## config.mk

```make
export PLATFORM = asap7
export DESIGN_NAME = pipeline_stall_sequencer
export DESIGN_NICKNAME = d
export VERILOG_FILES = /design/src/rtl/pipe_ctrl_pkg.sv /design/src/rtl/pipeline_stall_sequencer_stall_counter.sv /design/src/rtl/pipeline_stall_sequencer.sv
export SDC_FILE = /design/constraint.sdc
export NUM_CORES = 1
export LEC_CHECK = 0
export BUFFER_PORTS_ARGS = -buffer_cell BUFx2_ASAP7_75t_R
export CORE_MARGIN = 0.75
export CORE_UTILIZATION = 30
export CORNER = WC
export CTS_BUF_LIST = BUFx16f_ASAP7_75t_R
export CTS_CLUSTER_SIZE = 8
export DETAILED_ROUTE_END_ITERATION = 8
export PLACE_DENSITY_LB_ADDON = 0.08
export SYNTH_ARGS = -nofsm -noshare
export SYNTH_HDL_FRONTEND = slang
export SYNTH_HIERARCHICAL = 1
export SYNTH_MINIMUM_KEEP_SIZE = 0
export SYNTH_SLANG_ARGS = --single-unit
```

## constraint.sdc

```tcl
# times in ps, capacitances in fF
create_clock -name clk -period 420 [get_ports clk]
set_input_delay 126 -clock clk [delete_from_list [all_inputs] [get_ports clk]]
set_output_delay 126 -clock clk [all_outputs]
set_load 1 [all_outputs]
```

## src/rtl/pipe_ctrl_pkg.sv

```systemverilog
// Shared opcode constants and sequencer state encodings for the 20-bit pipeline control path.
package pipe_ctrl_pkg;

  localparam logic [4:0] OPC_LOAD = 5'b10100;
  localparam logic [4:0] OPC_HALT = 5'b10001;
  localparam logic [2:0] JUMP_PFX = 3'b111;

  typedef enum logic [2:0] {
    ST_RUN       = 3'd0,
    ST_LOAD_WAIT = 3'd1,
    ST_JFLUSH    = 3'd2,
    ST_HALT      = 3'd3
  } state_t;

endpackage

```

## src/rtl/pipeline_stall_sequencer_stall_counter.sv

```systemverilog
// Down-counter for bubble/flush windows: loadable, decrements to zero and holds there.
module stall_counter #(
  parameter int CNT_W = 2
) (
  input  logic             clk,
  input  logic             reset,
  input  logic             load,
  input  logic [CNT_W-1:0] load_val,
  input  logic             dec,
  output logic [CNT_W-1:0] cnt,
  output logic             zero
);

  always_ff @(posedge clk or posedge reset) begin
    if (reset) begin
      cnt <= '0;
    end else if (load) begin
      cnt <= load_val;
    end else if (dec && (cnt != '0)) begin
      cnt <= cnt - CNT_W'(1);
    end
  end

  assign zero = (cnt == '0);

endmodule

```

## src/rtl/pipeline_stall_sequencer.sv

```systemverilog
// Fetch/decode sequencer: decodes hazard opcodes from program memory and drives PC/IR enables,
// bubble/flush injection, and the stall indications for the IF/ID stage.
module pipeline_stall_sequencer
  import pipe_ctrl_pkg::*;
#(
  parameter int LOAD_BUBBLES = 1,
  parameter int JUMP_FLUSH   = 2,
  parameter int CNT_W        = 2
) (
  input  logic        clk,
  input  logic        reset,
  input  logic [19:0] ins_pm,
  input  logic        mem_ready,
  input  logic        resume,
  output logic        pc_en,
  output logic        ir_en,
  output logic        bubble,
  output logic        flush,
  output logic        stall,
  output logic        stall_pm,
  output logic        halted,
  output logic [2:0]  state_dbg
);

  state_t           state, state_nxt;
  logic             in_run;
  logic             jump_op, load_op, halt_op;
  logic             cnt_load, cnt_dec, cnt_zero;
  logic [CNT_W-1:0] cnt_val, cnt;
  logic             unused_ins;

  // Squashed or held words must not re-trigger, so decode is gated by RUN.
  assign in_run  = (state == ST_RUN);
  assign jump_op = in_run && (ins_pm[19:17] == JUMP_PFX);
  assign load_op = in_run && (ins_pm[19:15] == OPC_LOAD);
  assign halt_op = in_run && (ins_pm[19:15] == OPC_HALT);
  assign unused_ins = ^{ins_pm[14:0], cnt};

  stall_counter #(.CNT_W(CNT_W)) u_cnt (
    .clk      (clk),
    .reset    (reset),
    .load     (cnt_load),
    .load_val (cnt_val),
    .dec      (cnt_dec),
    .cnt      (cnt),
    .zero     (cnt_zero)
  );

  always_ff @(posedge clk or posedge reset) begin
    if (reset) begin
      state    <= ST_RUN;
      stall_pm <= 1'b0;
    end else begin
      state    <= state_nxt;
      stall_pm <= stall;
    end
  end

  always_comb begin
    state_nxt = state;
    cnt_load  = 1'b0;
    cnt_val   = '0;
    cnt_dec   = 1'b0;
    pc_en     = 1'b1;
    ir_en     = 1'b1;
    bubble    = 1'b0;
    flush     = 1'b0;
    halted    = 1'b0;
    case (state)
      ST_RUN: begin
        if (halt_op) begin
          state_nxt = ST_HALT;
        end else if (jump_op) begin
          state_nxt = ST_JFLUSH;
          cnt_load  = 1'b1;
          cnt_val   = CNT_W'(JUMP_FLUSH - 1);
        end else if (load_op) begin
          state_nxt = ST_LOAD_WAIT;
          cnt_load  = 1'b1;
          cnt_val   = CNT_W'(LOAD_BUBBLES - 1);
        end
      end
      ST_LOAD_WAIT: begin
        pc_en   = 1'b0;
        ir_en   = 1'b0;
        bubble  = 1'b1;
        cnt_dec = 1'b1;
        if (cnt_zero && mem_ready) state_nxt = ST_RUN;
      end
      ST_JFLUSH: begin
        flush   = 1'b1;
        bubble  = 1'b1;
        cnt_dec = 1'b1;
        if (cnt_zero) state_nxt = ST_RUN;
      end
      ST_HALT: begin
        pc_en  = 1'b0;
        ir_en  = 1'b0;
        bubble = 1'b1;
        halted = 1'b1;
        if (resume) state_nxt = ST_RUN;
      end
      default: state_nxt = ST_RUN;
    endcase
  end

  assign stall     = !in_run || jump_op || load_op || halt_op;
  assign state_dbg = state;

endmodule

```

==> results.yml, run 1 <==
synth:
  synth_compound_area_share_pct: 24.5
  ys_seq_area_share_pct: 31.2
  syn_area_sq_um: 6.08
  yosys.area_share.simple_pct: 21.1
  yosys_warnings: 33
  synth_cell_types: 24
  synth_area_per_cell_sq_um: 0.119
  ys_ff_latch: 5
  synthAdderAreaFrac_pct: 0
  synth_comb_area_leader: "compound AO/OA/AOI/OAI gates"
  synth-xor-area-share_pct: 5.28
  synthCells: 51
critical_path:
  cp_slowest_cell: "XOR2x2"
  cp.arrival_ps: 290
  required_ps: 294
  critPathLaunchType: "input pin"
  critPathMaxFanout: 2
  crit_path_cell_trace: "BUFx12f -> XOR2x2 -> AND3x1 -> OR2x2 -> BUFx3"
  slowest_delay_ps: 46
  endpoint_kind: "primary output"
  worstSetupPathType: "in2out"
placement:
  dpl.hpwl_microns: 90.2
  placed_cells: 106
  globalplace.congestion: 0.458
  portBuffers: 17
global_route:
  grt.busiest_layer: "M3"
  m2_usage_pct: 6.18
  grt_start_max_net_pins: 9
  grt_usage_pct: 3.78
  grt.m4_usage_pct: 2.20
  m3_usage_pct: 8.26
  grt_pass1_vias: 497
  globalRoute.totalOverflow: 0
  grt_pass1_wl_microns: 169
die:
  die_x_microns: 6.00
  dieArea_sq_um: 36.0
  initial_core_util_pct: 31.4
  io_pins: 34
  dieHeight_microns: 6.00
  rows: 16
  core-area_sq_um: 19.4
sta:
  fin_tns_setup_ps: 0
  rsz0062_at_grt: "true"
  worst_slew_pin_slew_ps: 70.4
  fmax_ghz: 2.40
  slew_headroom_pct: 78.0
  clock-skew-final_ps: 0.967
  hold_viol: 0
  fin_crit_sh_pct: 99.0
  setup_violations: 0
  slew_violations: 0
  fin_crit_ps: 416
worst_hold_path:
  hold_class: "in2async"
run_status:
  status: "completed"
cts:
  cts_hold_buf: 0
  numCtsBuffers: 3
  cts_tree: "built"
  clkTransAtPathRegs_ps: 10
  clk_latency_ps: 47
  cts.htree.levels: 1
  clockRootBuffer: "BUFx16f"
  clock_path_buffers: 2
  cts_setup_buffers: 0
  cts_sinks: 5
power_and_ir_drop:
  max-vdd-ir-drop_mv: 3.59
  p_leak_nw: 118
  power_density_nw_per_um2: 12500
cells_and_area:
  stdcell_count: 110
  layout.nets: 103
  final_cell_mix: "BUFx2 (20), INVx1 (9), DFFASRHQNx1 (5), TIEHIx1 (5)"
  multiInputGateArea_sq_um: 3.09
  final-seq-area_sq_um: 1.90
  fillerInstances: 133
  antenna_cells: 0
  layout-drive-gt1-share_pct: 57.7
  layout_commonest_cell: "BUFx2"
  area_growth_pct: 62.6
route:
  drc: 0
  wl_microns: 103
  drtIter0Drc: 1
  vias_per_cell: 4.28
  vias: 471
  wl_per_cell_microns: 0.936
  first_pass_iters: 2
  ant_nets: 0
run:
  cap_violations: 0
==> logic make-up (layout without fill, tap and decap cells) <==
family | count (synthesis) | in the layout
xor gates and xnor gates | 2 | 2
other | 3 | 7
AOI/OAI and AO/OA | 12 | 12
DFF | 5 | 5
buffers and inverters | 15 | 38
and+or+nand+nor | 14 | 14
==> critical path, delay by kind of cell <==
| kind | cells | cell delay, ps |
|---|---|---|
| buf+inv | 2 | 44 |
| simple gates | 2 | 73 |
| xor+xnor | 1 | 46 |
==> final timing paths <==
path	from	to	slack, ps	depth (start not counted)
setup / recovery	ins_pm[15]	stall	4	5
hold / removal	reset	u_cnt/cnt[0]	88	2
setup reg to reg	state_dbg[0]	u_cnt/cnt[1]	80	5
hold reg to reg	u_cnt/cnt[1]	u_cnt/cnt[0]	140	3
max in group asynchronous	reset	stall_pm	317	2
min in group clk	resume	state_dbg[0]	125	3
==> routing by layer <==
| layer | vias to the layer above | routed length [microns] |
|---|---|---|
| M4 | 10 | 8 |
| M5 | 0 | 6 |
| M7 | - | 0 |
| M6 | 0 | 0 |
| M2 | 237 | 36 |
| M1 | 203 | - |
| M3 | 21 | 51 |
==> power breakdown <==
| group | internal, W | switching, W |
|---|---|---|
| Sequential | 0.0000171 | 0.00000444 |
| Combinational | 0.0000319 | 0.0000235 |
| Clock | 0.0000387 | 0.00000761 |
| Total | 0.0000878 | 0.0000355 |
==> metrics by stage <==
step	instance area, sq um	util [%]	hold WS [ps]	setup WS [ps]	total power [W]
floorplan	6.25	-	107	45.7	0.0000621
global placement	8.49	43.8	136	-7.86	0.0000765
detailed placement	8.49	43.8	136	-7.91	0.0000763
CTS	9.56	49.4	87.9	0.739	0.000124
global route	9.89	51.1	88.9	-1.67	0.000128
finish	9.89	51.1	88.1	4.19	0.000123
==> final cells by class <==
type / count / share of cell area (%)
tie cells: 7 / 3.10
flip-flops and latches: 5 / 19.2
clock inverters: 1 / 0.442
repair buffers: 23 / 20.9
inverters: 11 / 5.90
well taps: 32 / 9.44
multi-input cells: 28 / 31.3
clock buffers: 3 / 9.73
==> synth_stat cells <==
| cell | instances | area share [%] |
|---|---|---|
| TIEHIx1 | 2 | 1.4 |
| NAND2x1 | 1 | 1.4 |
| OR2x2 | 1 | 1.4 |
| NOR2x1 | 3 | 4.3 |
| OA22x2 | 1 | 2.4 |
| OA211x2 | 3 | 5.8 |
| AO22x2 | 1 | 2.4 |
| TIELOx1 | 1 | 0.72 |
| AOI21x1 | 2 | 3.8 |
| DFFASRHQNx1 | 5 | 31 |
| INVx3 | 1 | 1.2 |
| INVx5 | 1 | 1.7 |
| AO21x1 | 2 | 2.9 |
| AO31x2 | 1 | 3.8 |
| BUFx2 | 2 | 2.4 |
| AO21x2 | 2 | 3.4 |
| BUFx3 | 1 | 1.4 |
| NAND2x2 | 1 | 2.4 |
| INVx2 | 1 | 0.96 |
| XOR2x2 | 2 | 5.3 |
| INVx1 | 8 | 5.8 |
| AND2x2 | 4 | 5.8 |
| BUFx6f | 1 | 2.4 |
| AND3x1 | 4 | 5.8 |
==> repair_timing <==
item                       CTS  global route
pin swaps                    2             2
setup endpoints to repair    1             1
gates resized for setup      4             5
==> flip-flops by register name (all words and copies together) (netlist names) <==
| signal | cells |
|---|---|
| stall_pm | 1 |
| state_dbg | 2 |
| u_cnt/cnt | 2 |
(Power assumes the default switching activity.)
==> run 2: changes to the inputs <==
--- a/config.mk
+++ b/config.mk
@@ -6,12 +6,13 @@
 export NUM_CORES = 1
 export LEC_CHECK = 0
 export BUFFER_PORTS_ARGS = -buffer_cell BUFx2_ASAP7_75t_R
-export CORE_MARGIN = 0.75
+export CORE_MARGIN = 1
 export CORE_UTILIZATION = 30
 export CORNER = WC
 export CTS_BUF_LIST = BUFx16f_ASAP7_75t_R
 export CTS_CLUSTER_SIZE = 8
 export DETAILED_ROUTE_END_ITERATION = 8
+export MAX_ROUTING_LAYER = M5
 export PLACE_DENSITY_LB_ADDON = 0.08
 export SYNTH_ARGS = -nofsm -noshare
 export SYNTH_HDL_FRONTEND = slang
==> results.yml, run 2 (same netlist as run 1, synthesis figures left out) <==
die:
  initial_core_util_pct: 31.8
  io_pins: 34
  die_x_microns: 6.50
  core-area_sq_um: 19.1
  dieHeight_microns: 6.50
  dieArea_sq_um: 42.3
  rows: 16
sta:
  clock-skew-final_ps: 1.15
  slew_headroom_pct: 78.3
  fin_crit_sh_pct: 98.8
  rsz0062_at_grt: "false"
  fin_crit_ps: 415
  final.setup.worst_slack_ps: 5.07
  worst_slew_pin_slew_ps: 69.4
  slew_violations: 0
  hold_slack_ps: 87.2
  hold_viol: 0
  fmax_ghz: 2.41
  setup_violations: 0
global_route:
  globalRoute.totalOverflow: 0
  grt_pass1_vias: 482
  grt_start_max_net_pins: 9
  grt_usage_pct: 4.78
  grt_pass1_wl_microns: 192
cells_and_area:
  layout.nets: 104
  area_growth_pct: 59.9
  stdcell_area_sq_um: 9.72
  layout_commonest_cell: "BUFx2"
  antenna_cells: 0
  final_cell_mix: "BUFx2 (21), INVx1 (9), DFFASRHQNx1 (5), TIEHIx1 (5)"
  stdcell_count: 111
  fillerInstances: 113
  layout-drive-gt1-share_pct: 58.2
  utilization_pct: 50.8
worst_hold_path:
  hold_class: "in2async"
power_and_ir_drop:
  clockPowerShare_pct: 37.4
  p_leak_nw: 113
  p_comb_share_pct: 45.3
  p_switching_w: 0.0000360
  internal-power_w: 0.0000884
  max-vdd-ir-drop_mv: 4.84
  pwr-share-seq_pct: 17.2
  power_density_nw_per_um2: 12800
  p_sw_share_pct: 28.9
route:
  vias_per_cell: 4.32
  drtIter0Drc: 1
  ant_nets: 0
  wl_per_cell_microns: 0.946
  vias: 480
  wl_microns: 105
  first_pass_iters: 2
  drc: 0
critical_path:
  timing.rr.start: "state_dbg[0]"
  ff2ff_setup_slack_ps: 82
  critical_path.top_delay_family: "simple AND/OR/NAND/NOR gates"
  critPathBufInv: 2
  required_ps: 294
  cp_slowest_cell: "XOR2x2"
  critPathLaunchType: "input pin"
  cp.arrival_ps: 289
  worstSetupPathType: "in2out"
  reg2reg_to: "u_cnt/cnt[1]"
  endpoint_kind: "primary output"
  crit_path_cell_trace: "BUFx6f -> XOR2x2 -> AND3x1 -> OR2x2 -> BUFx3"
  cp.depth: 5
  slowest_delay_ps: 46
  critPathMaxFanout: 3
  reg2regPathDepth: 5
cts:
  cts.htree.levels: 1
  cts_sinks: 5
  cts_hold_buf: 0
  cts_tree: "built"
  clk_latency_ps: 47
  numCtsBuffers: 3
  clockRootBuffer: "BUFx16f"
  clkTransAtPathRegs_ps: 10
  clock_path_buffers: 2
placement:
  placed_cell_area_sq_um: 8.49
  globalplace.congestion: 0.512
  dpl.hpwl_microns: 94.7
  portBuffers: 17
  placed_cells: 106
  dp_slack_ps: -8.49
run:
  cap_violations: 0
run_status:
  status: "completed"
-- run 2: power by group through the flow --
stage	sequential, W	combinational [W]	clock (W)
floorplan	0.0000230	0.0000391	0
global placement	0.0000216	0.0000549	0
detailed placement	0.0000216	0.0000549	0
CTS	0.0000215	0.0000573	0.0000468
global route	0.0000218	0.0000600	0.0000478
finish	0.0000215	0.0000564	0.0000466
-- run 2: worst max-delay path by stage --
stage | start | endpoint | slack, ps
floorplan | state_dbg[1] | u_cnt/cnt[1] | 46
global placement | ins_pm[17] | stall | -8
detailed placement | ins_pm[17] | stall | -8
CTS | ins_pm[17] | stall | 1
global route | ins_pm[17] | stall | 0.8
finish | ins_pm[17] | stall | 5
-- run 2: worst reg2reg max path: stages (launching register included) --
cell	delay, ps
DFFASRHQNx1	108
BUFx2	59
XOR2x2	59
INVx1	16
OA211x2	48
AO21x2	39
-- run 2: layout make-up --
cell class / instances / area (sq um) / area share (%)
multi-input combinational: 28 / 3.09 / 31.8
timing repair buffer: 24 / 1.91 / 19.6
sequential: 5 / 1.90 / 19.5
clock buffer: 3 / 0.962 / 9.90
tap: 32 / 0.933 / 9.60
inverter: 11 / 0.583 / 6.00
tie: 7 / 0.306 / 3.15
clock inverter: 1 / 0.0437 / 0.450
-- run 2: repair_timing --
item                                    in CTS  in global routing
pin swaps                                    2                  2
setup buffers                                1                  0
endpoints found under the setup margin       1                  1
resized for setup                            4                  3
-- run 2: stage by stage --
step           total power [W]  setup TNS, ps
2_1_floorplan        0.0000621              0
6_report              0.000125              0
5_1_grt               0.000130              0
3_3_place_gp         0.0000766          -7.74
3_5_place_dp         0.0000766          -8.49
4_1_cts               0.000126              0
-- run 2: routing by layer --
layer	wire [microns]	global-route usage (%)
M2	38	6.61
M3	48	6.99
M4	8	1.90
M5	10	2.66
M6	0	-
M7	0	-
==> run 3: changes to the inputs <==
--- a/config.mk
+++ b/config.mk
@@ -5,13 +5,13 @@
 export SDC_FILE = /design/constraint.sdc
 export NUM_CORES = 1
 export LEC_CHECK = 0
-export BUFFER_PORTS_ARGS = -buffer_cell BUFx2_ASAP7_75t_R
 export CORE_MARGIN = 1
 export CORE_UTILIZATION = 30
 export CORNER = WC
 export CTS_BUF_LIST = BUFx16f_ASAP7_75t_R
 export CTS_CLUSTER_SIZE = 8
 export DETAILED_ROUTE_END_ITERATION = 8
+export DONT_BUFFER_PORTS = 1
 export MAX_ROUTING_LAYER = M5
 export PLACE_DENSITY_LB_ADDON = 0.08
 export SYNTH_ARGS = -nofsm -noshare
==> results.yml, run 3 (same netlist as run 1, synthesis figures left out) <==
global_route:
  grt_usage_pct: 4.53
  grt.busiest_layer: "M3"
  grt.m4_usage_pct: 2.40
  grt_start_max_net_pins: 9
  m3_usage_pct: 6.00
  grt_pass1_vias: 416
  globalRoute.totalOverflow: 0
  m2_usage_pct: 5.79
  grt_pass1_wl_microns: 172
sta:
  fmax_ghz: 2.58
  fin_crit_ps: 388
  rsz0062_at_grt: "false"
  setup_violations: 0
  hold_viol: 0
  fin_crit_sh_pct: 92.3
  final.setup.worst_slack_ps: 32.2
  fin_tns_setup_ps: 0
  slew_violations: 0
  clock-skew-final_ps: 1.15
  worst_slew_pin_slew_ps: 70.3
  slew_headroom_pct: 78.0
power_and_ir_drop:
  clockPowerShare_pct: 42.3
  internal-power_w: 0.0000771
  max-vdd-ir-drop_mv: 4.40
  p_switching_w: 0.0000329
  p_sw_share_pct: 29.9
  power_density_nw_per_um2: 13800
  p_leak_nw: 83.2
  pwr-share-seq_pct: 19.6
  p_comb_share_pct: 38.1
route:
  routedLengthm2_microns: 35
  first_pass_iters: 1
  drtIter0Drc: 0
  wl_microns: 105
  vias: 412
  routed-wl-m3_microns: 44
  drc: 0
  ant_nets: 0
  vias_per_cell: 4.63
  wl_m4_microns: 13
  wl_per_cell_microns: 1.18
run_status:
  status: "completed"
critical_path:
  reg2reg_to: "u_cnt/cnt[1]"
  ff2ff_setup_slack_ps: 76
  critPathLaunchType: "flop"
  required_ps: 294
  timing.rr.start: "state_dbg[0]"
  slowest_delay_ps: 108
  cp_slowest_cell: "DFFASRHQNx1"
  crit_path_cell_trace: "BUFx2 -> INVx5 -> AND2x2"
  worstSetupPathType: "reg2out"
  endpoint_kind: "primary output"
  endpoint: "flush"
  cp-startpoint: "state_dbg[1]"
  critPathMaxFanout: 4
  cp.arrival_ps: 262
  reg2regPathDepth: 5
cts:
  clkTransAtPathRegs_ps: 10
  clockRootBuffer: "BUFx16f"
  cts.htree.levels: 1
  numCtsBuffers: 3
  cts_setup_buffers: 0
  cts_hold_buf: 0
  clock_path_buffers: 2
  cts_tree: "built"
  cts_sinks: 5
  clk_latency_ps: 47
  ctsResizeCount: 0
worst_hold_path:
  hold_class: "in2async"
die:
  dieArea_sq_um: 42.3
  rows: 16
  initial_core_util_pct: 31.8
  io_pins: 34
  dieHeight_microns: 6.50
  core-area_sq_um: 19.1
  die_x_microns: 6.50
placement:
  dp_slack_ps: 48.1
  placed_cell_area_sq_um: 6.95
  portBuffers: 0
  dpl.hpwl_microns: 92
  globalplace.congestion: 0.527
cells_and_area:
  antenna_cells: 0
  final_cell_mix: "INVx1 (9), DFFASRHQNx1 (5), TIEHIx1 (5)"
  layout-drive-gt1-share_pct: 42.1
  layout_commonest_cell: "INVx1"
  area_growth_pct: 30.9
  stdcell_area_sq_um: 7.96
  fillerInstances: 114
  layout.nets: 82
run:
  cap_violations: 0
==> run 3: cell count changes in the layout (fill, tap and decap cells not counted), sizes merged <==
cell,change
BUF,-22
==> run 3: worst min-delay path by stage <==
stage / slack, ps / from / cells past startpoint / endpoint
floorplan: 107 / reset / 1 / u_cnt/cnt[0]
global placement: 107 / reset / 1 / u_cnt/cnt[1]
detailed placement: 108 / reset / 1 / u_cnt/cnt[0]
CTS: 58 / reset / 1 / u_cnt/cnt[0]
global route: 60 / reset / 1 / u_cnt/cnt[0]
finish: 58 / reset / 1 / u_cnt/cnt[0]
==> run 3: worst max-delay path, delay by kind of cell (launching register included) <==
family,cells,cell delay [ps]
buffers and inverters,2,75
DFF,1,108
and+or+nand+nor,1,31
==> run 3: area by class of cell <==
cell class	instances	area, sq um	area share (%)
clock buffers	3	0.962	12.1
clock inverters	1	0.0437	0.549
inverters	11	0.583	7.33
multi-input cells	28	3.09	38.8
flip-flops and latches	5	1.90	23.8
well taps	32	0.933	11.7
tie cells	7	0.306	3.85
repair buffers	2	0.146	1.83
==> run 3: metal layers <==
metal  vias to the layer above  part of all wire (%)
M5                           0                    11
M4                          14                    12
M1                         162                     -
M7                           -                     0
M3                          33                    42
M2                         203                    33
M6                           0                     0
==> run 3: through the flow <==
stage	utilization (%)	cells	total power [W]	hold WS [ps]
3_3_place_gp	36.4	85	0.0000642	107
2_1_floorplan	-	55	0.0000621	107
3_5_place_dp	36.4	85	0.0000643	108
5_1_grt	41.6	89	0.000114	59.8
4_1_cts	41.6	89	0.000111	58.1
6_report	41.6	89	0.000110	58.2
==> run 3: power groups by stage <==
| stage | Combinational, W | Clock [W] | Sequential, W |
|---|---|---|---|
| after CTS | 0.0000427 | 0.0000469 | 0.0000216 |
| after detailed placement | 0.0000426 | 0 | 0.0000217 |
| after global routing | 0.0000446 | 0.0000475 | 0.0000220 |
| final | 0.0000420 | 0.0000466 | 0.0000215 |
| after global placement | 0.0000426 | 0 | 0.0000216 |
| after floorplan | 0.0000391 | 0 | 0.0000230 |
